File: config.mk
export PLATFORM = asap7
export DESIGN_NAME = muldiv_unit_flat
export DESIGN_NICKNAME = d
export VERILOG_FILES = /design/src/rtl/muldiv_unit_if.sv /design/src/rtl/muldiv_unit.sv /design/src/flat_wrapper.sv
export SDC_FILE = /design/constraint.sdc
export NUM_CORES = 2
export LEC_CHECK = 0
export ABC_AREA = 1
export BUFFER_PORTS_ARGS = -buffer_cell BUFx2_ASAP7_75t_R
export CAP_MARGIN = 20
export CORE_MARGIN = 1
export CORE_UTILIZATION = 30
export CORNER = TC
export CTS_CLUSTER_DIAMETER = 30
export DETAILED_ROUTE_END_ITERATION = 16
export HOLD_SLACK_MARGIN = 2.0
export REMOVE_ABC_BUFFERS = 1
export SYNTH_ARGS = -nofsm -noshare
export SYNTH_HDL_FRONTEND = slang
export SYNTH_SLANG_ARGS = --single-unit
File: constraint.sdc
# times in ps, capacitances in fF
create_clock -name clk -period 2300 [get_ports clk]
set_input_delay 460 -clock clk [delete_from_list [all_inputs] [get_ports clk]]
set_output_delay 460 -clock clk [all_outputs]
set_load 5 [all_outputs]
File: src/rtl/muldiv_unit_if.sv
// Issue/result bundle between the stage-2a issue logic and the HI/LO multiply/divide unit.
// The core drives the master side; the unit presents the slave side.
interface muldiv_unit_if #(
  parameter int DATA_W = 32
);
  logic              mul__active_2a;
  logic [3:0]        mul__opcode_2a;
  logic [DATA_W-1:0] rs_data_2a;
  logic [DATA_W-1:0] rt_data_2a;
  logic              mul__flush;
  logic [DATA_W-1:0] mul__rd_data_3a;
  logic              mul__stall_2a;
  logic              mul__busy;

  modport master (
    output mul__active_2a, mul__opcode_2a, rs_data_2a, rt_data_2a, mul__flush,
    input  mul__rd_data_3a, mul__stall_2a, mul__busy
  );

  modport slave (
    input  mul__active_2a, mul__opcode_2a, rs_data_2a, rt_data_2a, mul__flush,
    output mul__rd_data_3a, mul__stall_2a, mul__busy
  );
endinterface

File: src/rtl/muldiv_unit.sv
// HI/LO multiply/divide/accumulate unit with MT*/MF* access, flush and divide-by-zero early-out.
// Latency: mul MUL_STAGES, div DATA_W+1 (1 if divisor is 0), MFHI/MFLO result registered 1 cycle.
// Backpressure: any op presented while busy is stalled combinationally; caller holds and retries.
module muldiv_unit #(
  parameter int DATA_W     = 32,
  parameter int MUL_STAGES = 4
) (
  input  logic         clk,
  input  logic         rst_b,
  muldiv_unit_if.slave mdu
);

  localparam int PW      = 2 * DATA_W;
  localparam int CNT_MAX = (DATA_W > MUL_STAGES) ? DATA_W : MUL_STAGES;
  localparam int CNT_W   = $clog2(CNT_MAX + 1);

  localparam logic [3:0] OP_MFHI  = 4'd0;
  localparam logic [3:0] OP_MFLO  = 4'd1;
  localparam logic [3:0] OP_MTHI  = 4'd2;
  localparam logic [3:0] OP_MTLO  = 4'd3;
  localparam logic [3:0] OP_MULT  = 4'd4;
  localparam logic [3:0] OP_MULTU = 4'd5;
  localparam logic [3:0] OP_DIV   = 4'd6;
  localparam logic [3:0] OP_DIVU  = 4'd7;
  localparam logic [3:0] OP_MADD  = 4'd8;
  localparam logic [3:0] OP_MADDU = 4'd9;
  localparam logic [3:0] OP_MSUB  = 4'd10;
  localparam logic [3:0] OP_MSUBU = 4'd11;

  typedef enum logic [1:0] {IDLE, MUL_RUN, DIV_RUN, DIV_FIX} state_e;
  typedef enum logic [1:0] {ACC_NONE, ACC_ADD, ACC_SUB} acc_e;

  state_e            state, state_nxt;
  acc_e              acc_mode;
  logic [DATA_W-1:0] hi, lo, hi_nxt, lo_nxt;
  logic              hi_we, lo_we;
  logic [DATA_W-1:0] rd_data;
  logic [CNT_W-1:0]  cnt;

  logic [3:0]        op;
  logic [DATA_W-1:0] rs, rt;
  logic              accept, busy;
  logic              is_mul, is_div, mul_signed;

  logic [PW-1:0]     ext_a, ext_b, prod_in, pipe_out, acc_res;
  logic [PW-1:0]     pipe [MUL_STAGES];
  logic              pipe_en;

  logic              rs_neg, rt_neg;
  logic [DATA_W-1:0] rs_mag, rt_mag;
  logic [DATA_W-1:0] rem, quo, dvs;
  logic              q_neg, r_neg;
  logic [DATA_W:0]   trial;

  assign op     = mdu.mul__opcode_2a;
  assign rs     = mdu.rs_data_2a;
  assign rt     = mdu.rt_data_2a;
  assign busy   = (state != IDLE);
  assign accept = mdu.mul__active_2a && !busy && !mdu.mul__flush;

  assign mdu.mul__busy       = busy;
  assign mdu.mul__stall_2a   = mdu.mul__active_2a && busy;
  assign mdu.mul__rd_data_3a = rd_data;

  assign is_mul     = (op == OP_MULT) || (op == OP_MULTU) || (op == OP_MADD) ||
                      (op == OP_MADDU) || (op == OP_MSUB) || (op == OP_MSUBU);
  assign is_div     = (op == OP_DIV) || (op == OP_DIVU);
  assign mul_signed = (op == OP_MULT) || (op == OP_MADD) || (op == OP_MSUB);

  // Low PW bits of the product of sign-extended operands equal the signed product.
  assign ext_a   = mul_signed ? {{DATA_W{rs[DATA_W-1]}}, rs} : {{DATA_W{1'b0}}, rs};
  assign ext_b   = mul_signed ? {{DATA_W{rt[DATA_W-1]}}, rt} : {{DATA_W{1'b0}}, rt};
  assign prod_in = ext_a * ext_b;

  // Product delay line; retiming spreads the multiplier across these stages.
  assign pipe_en  = (accept && is_mul) || (state == MUL_RUN);
  assign pipe_out = pipe[MUL_STAGES-1];

  always_ff @(posedge clk) begin
    if (pipe_en) begin
      pipe[0] <= prod_in;
      for (int i = 1; i < MUL_STAGES; i++) begin
        pipe[i] <= pipe[i-1];
      end
    end
  end

  always_comb begin
    acc_res = pipe_out;
    case (acc_mode)
      ACC_ADD: acc_res = {hi, lo} + pipe_out;
      ACC_SUB: acc_res = {hi, lo} - pipe_out;
      default: acc_res = pipe_out;
    endcase
  end

  assign rs_neg = (op == OP_DIV) && rs[DATA_W-1];
  assign rt_neg = (op == OP_DIV) && rt[DATA_W-1];
  assign rs_mag = rs_neg ? (DATA_W'(0) - rs) : rs;
  assign rt_mag = rt_neg ? (DATA_W'(0) - rt) : rt;

  // rem < dvs always holds, so the top bit of trial is a clean borrow flag.
  assign trial = {rem, quo[DATA_W-1]} - {1'b0, dvs};

  always_comb begin
    state_nxt = state;
    hi_we     = 1'b0;
    lo_we     = 1'b0;
    hi_nxt    = hi;
    lo_nxt    = lo;
    case (state)
      IDLE: begin
        if (accept) begin
          if (is_mul) begin
            state_nxt = MUL_RUN;
          end else if (is_div) begin
            state_nxt = (rt == '0) ? DIV_FIX : DIV_RUN;
          end else if (op == OP_MTHI) begin
            hi_we  = 1'b1;
            hi_nxt = rs;
          end else if (op == OP_MTLO) begin
            lo_we  = 1'b1;
            lo_nxt = rs;
          end
        end
      end
      MUL_RUN: begin
        if (cnt == CNT_W'(MUL_STAGES - 1)) begin
          state_nxt        = IDLE;
          hi_we            = 1'b1;
          lo_we            = 1'b1;
          {hi_nxt, lo_nxt} = acc_res;
        end
      end
      DIV_RUN: begin
        if (cnt == CNT_W'(DATA_W - 1)) begin
          state_nxt = DIV_FIX;
        end
      end
      DIV_FIX: begin
        state_nxt = IDLE;
        hi_we     = 1'b1;
        lo_we     = 1'b1;
        hi_nxt    = r_neg ? (DATA_W'(0) - rem) : rem;
        lo_nxt    = q_neg ? (DATA_W'(0) - quo) : quo;
      end
      default: state_nxt = IDLE;
    endcase
    // Flush beats completion: nothing in flight may reach hi/lo.
    if (mdu.mul__flush) begin
      state_nxt = IDLE;
      hi_we     = 1'b0;
      lo_we     = 1'b0;
    end
  end

  always_ff @(posedge clk) begin
    if (!rst_b) begin
      state    <= IDLE;
      acc_mode <= ACC_NONE;
      hi       <= '0;
      lo       <= '0;
      rd_data  <= '0;
      cnt      <= '0;
      rem      <= '0;
      quo      <= '0;
      dvs      <= '0;
      q_neg    <= 1'b0;
      r_neg    <= 1'b0;
    end else begin
      state <= state_nxt;
      if (hi_we) hi <= hi_nxt;
      if (lo_we) lo <= lo_nxt;

      rd_data <= '0;
      if (accept && op == OP_MFHI) rd_data <= hi;
      else if (accept && op == OP_MFLO) rd_data <= lo;

      if (accept) cnt <= '0;
      else if (state == MUL_RUN || state == DIV_RUN) cnt <= cnt + CNT_W'(1);

      if (accept && is_mul) begin
        if (op == OP_MADD || op == OP_MADDU) acc_mode <= ACC_ADD;
        else if (op == OP_MSUB || op == OP_MSUBU) acc_mode <= ACC_SUB;
        else acc_mode <= ACC_NONE;
      end

      if (accept && is_div) begin
        if (rt == '0) begin
          // Early-out: DIV_FIX writes hi=rs, lo=all-ones unmodified.
          rem   <= rs;
          quo   <= '1;
          q_neg <= 1'b0;
          r_neg <= 1'b0;
        end else begin
          rem   <= '0;
          quo   <= rs_mag;
          dvs   <= rt_mag;
          q_neg <= rs_neg ^ rt_neg;
          r_neg <= rs_neg;
        end
      end else if (state == DIV_RUN) begin
        if (!trial[DATA_W]) begin
          rem <= trial[DATA_W-1:0];
          quo <= {quo[DATA_W-2:0], 1'b1};
        end else begin
          rem <= {rem[DATA_W-2:0], quo[DATA_W-1]};
          quo <= {quo[DATA_W-2:0], 1'b0};
        end
      end
    end
  end

endmodule

File: src/flat_wrapper.sv
// flat-port wrapper written by rule: the top's interface ports become plain ports
module muldiv_unit_flat 
#(
  parameter int DATA_W     = 32,
  parameter int MUL_STAGES = 4
)
  (clk, rst_b, mdu_mul__active_2a, mdu_mul__opcode_2a, mdu_rs_data_2a, mdu_rt_data_2a, mdu_mul__flush, mdu_mul__rd_data_3a, mdu_mul__stall_2a, mdu_mul__busy);
  muldiv_unit_if #(.DATA_W(DATA_W)) mdu_i ();
  input  logic clk;
  input  logic rst_b;
  input wire logic [$bits(mdu_i.mul__active_2a)-1:0] mdu_mul__active_2a;
  input wire logic [$bits(mdu_i.mul__opcode_2a)-1:0] mdu_mul__opcode_2a;
  input wire logic [$bits(mdu_i.rs_data_2a)-1:0] mdu_rs_data_2a;
  input wire logic [$bits(mdu_i.rt_data_2a)-1:0] mdu_rt_data_2a;
  input wire logic [$bits(mdu_i.mul__flush)-1:0] mdu_mul__flush;
  output wire logic [$bits(mdu_i.mul__rd_data_3a)-1:0] mdu_mul__rd_data_3a;
  output wire logic [$bits(mdu_i.mul__stall_2a)-1:0] mdu_mul__stall_2a;
  output wire logic [$bits(mdu_i.mul__busy)-1:0] mdu_mul__busy;
  assign mdu_i.mul__active_2a = mdu_mul__active_2a;
  assign mdu_i.mul__opcode_2a = mdu_mul__opcode_2a;
  assign mdu_i.rs_data_2a = mdu_rs_data_2a;
  assign mdu_i.rt_data_2a = mdu_rt_data_2a;
  assign mdu_i.mul__flush = mdu_mul__flush;
  assign mdu_mul__rd_data_3a = mdu_i.mul__rd_data_3a;
  assign mdu_mul__stall_2a = mdu_i.mul__stall_2a;
  assign mdu_mul__busy = mdu_i.mul__busy;
  muldiv_unit #(.DATA_W(DATA_W), .MUL_STAGES(MUL_STAGES)) u_core (.clk(clk), .rst_b(rst_b), .mdu(mdu_i));
endmodule
Word-level counts from Yosys, hierarchy flattened

Memories as Yosys holds them, arrays and structs flattened.
Index checks and enable logic that the tools add are counted.

Register bits after elaboration: 204
Bits in writable memories: 256
Input port bits: 72
Output and inout bits: 34
Word-level logic and storage cells: 143
Memories kept: 1

Memories:

| name        | depth | bits a word | read ports | clocked after Yosys merged registers in | wr ports | line              | RTL |
|---|---|---|---|---|---|---|---|
| u_core.pipe | 4     | 64          | 4          | 0                                       | 4        | muldiv_unit.sv:46 | `logic [PW-1:0] pipe [MUL_STAGES];` |

$add $sub $neg: 8
Multiply operators: 1
Equal/unequal tests: 27
Mux-type cells: 57
Bitwise gates (word level): 3
Reduce and logical (&&, ||, !) cells: 35

Operators by type and width:

| kind                                                   | number |
|---|---|
| 2-to-1 mux 32 bit                                      | 24 |
| case mux 32 bit (3 select lines)                       | 2 |
| 2-to-1 mux 64 bit                                      | 2 |
| case mux 64 bit (2 select lines)                       | 1 |
| subtractor 1 x 32 -> 32 bit (first input constant)     | 4 |
| adder 64 bit                                           | 1 |
| multiplier 64 x 64 -> 64 bit                           | 1 |
| subtractor 64 bit                                      | 1 |
| subtractor 33 x 32 -> 33 bit                           | 1 |
| logical NOT 32 bit                                     | 1 |
| 2-to-1 mux 1 bit                                       | 18 |
| equality test 4 x 3 -> 1 bit (second input constant)   | 4 |
| equality test 4 bit (second input constant)            | 4 |
| 2-to-1 mux 2 bit                                       | 7 |
| logical OR 1 bit                                       | 12 |
| inequality test 2 x 1 -> 1 bit (second input constant) | 5 |
| logical AND 1 bit                                      | 9 |
| equality test 4 x 2 -> 1 bit (second input constant)   | 2 |
| case mux 2 bit (4 select lines)                        | 1 |
| AND reduction 8 bit                                    | 1 |
| AND reduction 7 bit                                    | 1 |
| adder 6 x 1 -> 6 bit (second input constant)           | 1 |
| equality test 2 bit (second input constant)            | 3 |
| equality test 6 x 2 -> 1 bit (second input constant)   | 1 |
| other kinds (16)                                       | 24 |

Depth between registers and ports, before layout

Word-level depth: 11
Depth in mapped cells: 44
Mapped depth without buffers: 41

Worst setup path after synthesis

OpenSTA, ideal clock, no wires.

Path kind: input-to-reg
From: input port mdu_mul__opcode_2a[3]
To: memory u_core.pipe[0][57] in the netlist's numbering
Setup time: 21.6 ps
Arrival time: 1,739.9 ps
Required time: 2,278.4 ps
Path slack: 538.5 ps
Stages: 36
Buffers on the path: 5
Path through: INVx2 AND2x2 AO21x1 BUFx6f BUFx3 BUFx3 BUFx2 AND3x1 XOR2x2 XOR2x2 AND2x2 FAx1 BUFx2 XOR2x2 INVx1 FAx1 INVx1 FAx1 FAx1 INVx1 FAx1 INVx1 FAx1 INVx1 FAx1 INVx1 FAx1 XOR2x2 AND2x2 AND2x2 AND2x2 AND2x2 NAND2x1 AND3x1 XOR2x2 OAI21x1

RTL lines:

| what               | line               | RTL |
|---|---|---|
| start: declaration | flat_wrapper.sv:12 | `input wire logic [$bits(mdu_i.mul__opcode_2a)-1:0] mdu_mul__opcode_2a;` |
| end: declaration   | muldiv_unit.sv:46  |  |

==> flow_summary.json <==
{
  "vias": 78200,
  "portBuffers": 105,
  "cpMaxStageDelayCell": "FAx1",
  "clock.fmax_ghz": 0.527,
  "ys_seq_elements": 460,
  "syn_area_um2": 1110,
  "hp-start": "u_core.pipe[1][63]",
  "setup_violations": 0,
  "cts_sinks": 460,
  "slew_viol_final": 0,
  "synth_ff_type": "DFFHQNx1",
  "yosysWarningCount": 1,
  "num_antenna_cells": 0,
  "status": "completed",
  "synth_cells": 10400,
  "cts.htree.levels": 1,
  "hp-class": "flop to flop",
  "worst_setup_path_start_kind": "primary input",
  "worstRegToRegCells": 24,
  "nets": 11400,
  "cap_viol_max_count": 0,
  "endpoint_kind": "flop",
  "drtAntennaViolNets": 0,
  "hold_violations": 0,
  "clockRootBuffer": "BUFx16f",
  "start_util_pct": 30.1,
  "yosys-top-cells-area": "FAx1 23%, DFFHQNx1 12%, INVx1 11%",
  "drt_wl_total_mm": 28.8,
  "cp_slowest_stage_delay_ps": 152,
  "grt_pass1_vias": 72100,
  "hold_depth": 1,
  "hold_buffers": 0,
  "required_ps": 2371,
  "rsz0062_at_grt": "no",
  "grt_pass1_wl_mm": 43.1,
  "cpMostUsedCell": "FAx1",
  "criticalPathCategory": "primary input to flop",
  "fin_ws_ps": 402,
  "n_fill_cell": 17900,
  "cts_setup_buffers": 0,
  "r2r_start": "u_core.quo[31]",
  "clock_latency_ps": 94,
  "drt_drc_violations_left": 0,
  "overflow": 0,
  "synth.most_common_cell": "INVx1",
  "preCtsSetupSlack_ps": 327,
  "cp_max_fo": 12,
  "synthArstFlopShare_pct": 0,
  "worst_pin_slew_ps": 315,
  "r2r_end": "u_core.rem[4]",
  "core_area_um2": 3700,
  "groute.usage.overall_pct": 8.70,
  "ys_top_cells_by_count": "2884 x INVx1, 1391 x AND2x2, 1254 x FAx1, 800 x AO21x1, 689 x XOR2x2",
  "cp.arrival_ps": 1970,
  "hold-path-endpoint": "u_core.pipe[1][63]",
  "die_area_um2": 3960,
  "r2r_setup_slack_ps": 1429,
  "cts_made_buffers": 28,
  "grt_max_degree": 190,
  "synth_cell_types": 52,
  "syn_area_per_cell_um2": 0.107,
  "dp_hpwl_mm": 23.4,
  "finClkSkew_ps": 13.0,
  "rows": 225,
  "tritoncts": "done",
  "ctsResizeCount": 0,
  "io_pins": 106,
  "drive_gt1_share_pct": 27.7,
  "final.setup.tns_ps": 0,
  "synth.top_cell.area_share_pct": 23.0,
  "wl_per_cell_um": 2.67,
  "ys_seq_area_share_pct": 12.0,
  "die_w_um": 63.0,
  "clock_path_buffers": 3,
  "final.period_utilization_pct": 82.5,
  "viasPerCell": 7.25,
  "fin_crit_ps": 1898,
  "clk_pin_slew_ps": 17,
  "area_growth_pct": 1.05,
  "synth_top_area_cell": "FAx1",
  "drt-pass1-iter-count": 5,
  "slew_headroom_pct": 1.61,
  "drt_iter0_markers": 1914,
  "gp_congestion": 0.628,
  "chipHeight_um": 63.0
}
-- worst max-delay path, delay by kind of cell --
kind | cells | cell delay, ps
buffers and inverters | 9 | 282
AOI/OAI and AO/OA | 2 | 76
xor gates and xnor gates | 5 | 241
and+or+nand+nor | 9 | 234
adders and majority gates | 8 | 636
-- layout make-up --
class	count	area [um^2]	share of cell area, %
tap	677	19.7	1.75
clock inverter	16	2.11	0.188
inverter	2893	127	11.3
multi-input combinational	6517	814	72.3
clock buffer	36	13.5	1.20
sequential	460	134	11.9
timing repair buffer	187	15.8	1.40
-- kinds of logic (layout without fill, tap and decap cells) --
| logic type | after synthesis | count (layout) | share of synthesized area, % |
|---|---|---|---|
| buf+inv | 3414 | 3132 | 14.9 |
| simple gates | 2740 | 2740 | 21.9 |
| compound gates | 1618 | 1618 | 15.3 |
| fa+ha+maj | 1303 | 1303 | 23.5 |
| xor+xnor | 856 | 856 | 12.3 |
| flops | 460 | 460 | 12.0 |
-- per-layer routing --
| metal | vias up | global-route usage, % | wire (um) |
|---|---|---|---|
| M1 | 27300 | - | - |
| M2 | 46200 | 21.3 | 10900 |
| M3 | 4458 | 18.2 | 14400 |
| M4 | 260 | 1.77 | 3150 |
| M5 | 6 | 0.683 | 332 |
| M6 | 4 | 0.00931 | 3 |
| M7 | - | 0.0138 | 5 |
-- flip-flops by register name, summed over array words and instances (netlist names) --
signal / cells
u_core.rem: 32
u_core.acc_mode: 2
u_core.state: 2
u_core.quo: 32
u_core.pipe: 256
u_core.lo: 32
u_core.hi: 32
u_core.dvs: 32
u_core.cnt: 6
u_core.q_neg: 1
u_core.r_neg: 1
u_core.mdu.mul__rd_data_3a: 32
-- cell usage in the layout (no fill, tap or decap), types with 8 or more instances in the layout --
| cell | netlist | layout |
|---|---|---|
| BUFx6f | 8 | 9 |
| AOI21x1 | 225 | 225 |
| NOR3x1 | 8 | 8 |
| DFFHQNx1 | 460 | 460 |
| OA21x2 | 158 | 158 |
| AO21x1 | 800 | 800 |
| AO221x1 | 12 | 12 |
| NAND2x1 | 299 | 299 |
| AO32x1 | 56 | 56 |
| XNOR2x2 | 158 | 158 |
| XOR2x2 | 689 | 689 |
| OA211x2 | 41 | 41 |
| BUFx2 | 480 | 108 |
| NOR2x1 | 471 | 471 |
| INVx1 | 2884 | 2877 |
| AND2x2 | 1391 | 1391 |
| AND4x1 | 23 | 23 |
| NAND2x2 | 9 | 9 |
| OR3x1 | 95 | 95 |
| AO22x1 | 66 | 66 |
| FAx1 | 1254 | 1254 |
| OAI21x1 | 177 | 177 |
| NAND3x1 | 14 | 14 |
| OR2x2 | 25 | 25 |
| MAJx2 | 49 | 49 |
| AOI221x1 | 63 | 63 |
| BUFx24 | 0 | 27 |
| AND3x1 | 375 | 375 |
| INVx2 | 6 | 10 |
| BUFx3 | 21 | 70 |
-- per-stage QoR --
step / instances / util [%] / cell area, um^2 / hold WS, ps
final: 10800 / 30.4 / 1130 / 52.0
after global routing: 10800 / 30.4 / 1130 / 53.9
after CTS: 10800 / 30.4 / 1130 / 52.0
after detailed placement: 10700 / 30.0 / 1110 / 51.9
after global placement: 10700 / 30.0 / 1110 / 51.4
after floorplan: 9870 / - / 1080 / 50.1
-- worst max-delay path by stage --
stage | slack (ps) | start | end | depth (start not counted)
finish | 402 | mdu_mul__opcode_2a[3] | u_core.pipe[0][57] | 33
CTS | 418 | mdu_mul__opcode_2a[3] | u_core.pipe[0][57] | 33
floorplan | 196 | mdu_mul__opcode_2a[3] | u_core.pipe[0][14] | 8
global route | 353 | mdu_mul__opcode_2a[3] | u_core.pipe[0][57] | 33
detailed placement | 327 | mdu_mul__opcode_2a[3] | u_core.pipe[0][57] | 33
global placement | 328 | mdu_mul__opcode_2a[3] | u_core.pipe[0][57] | 33
Power is not shown: default switching activity piles up to over one toggle a cycle in this logic, so the estimate is an artifact.
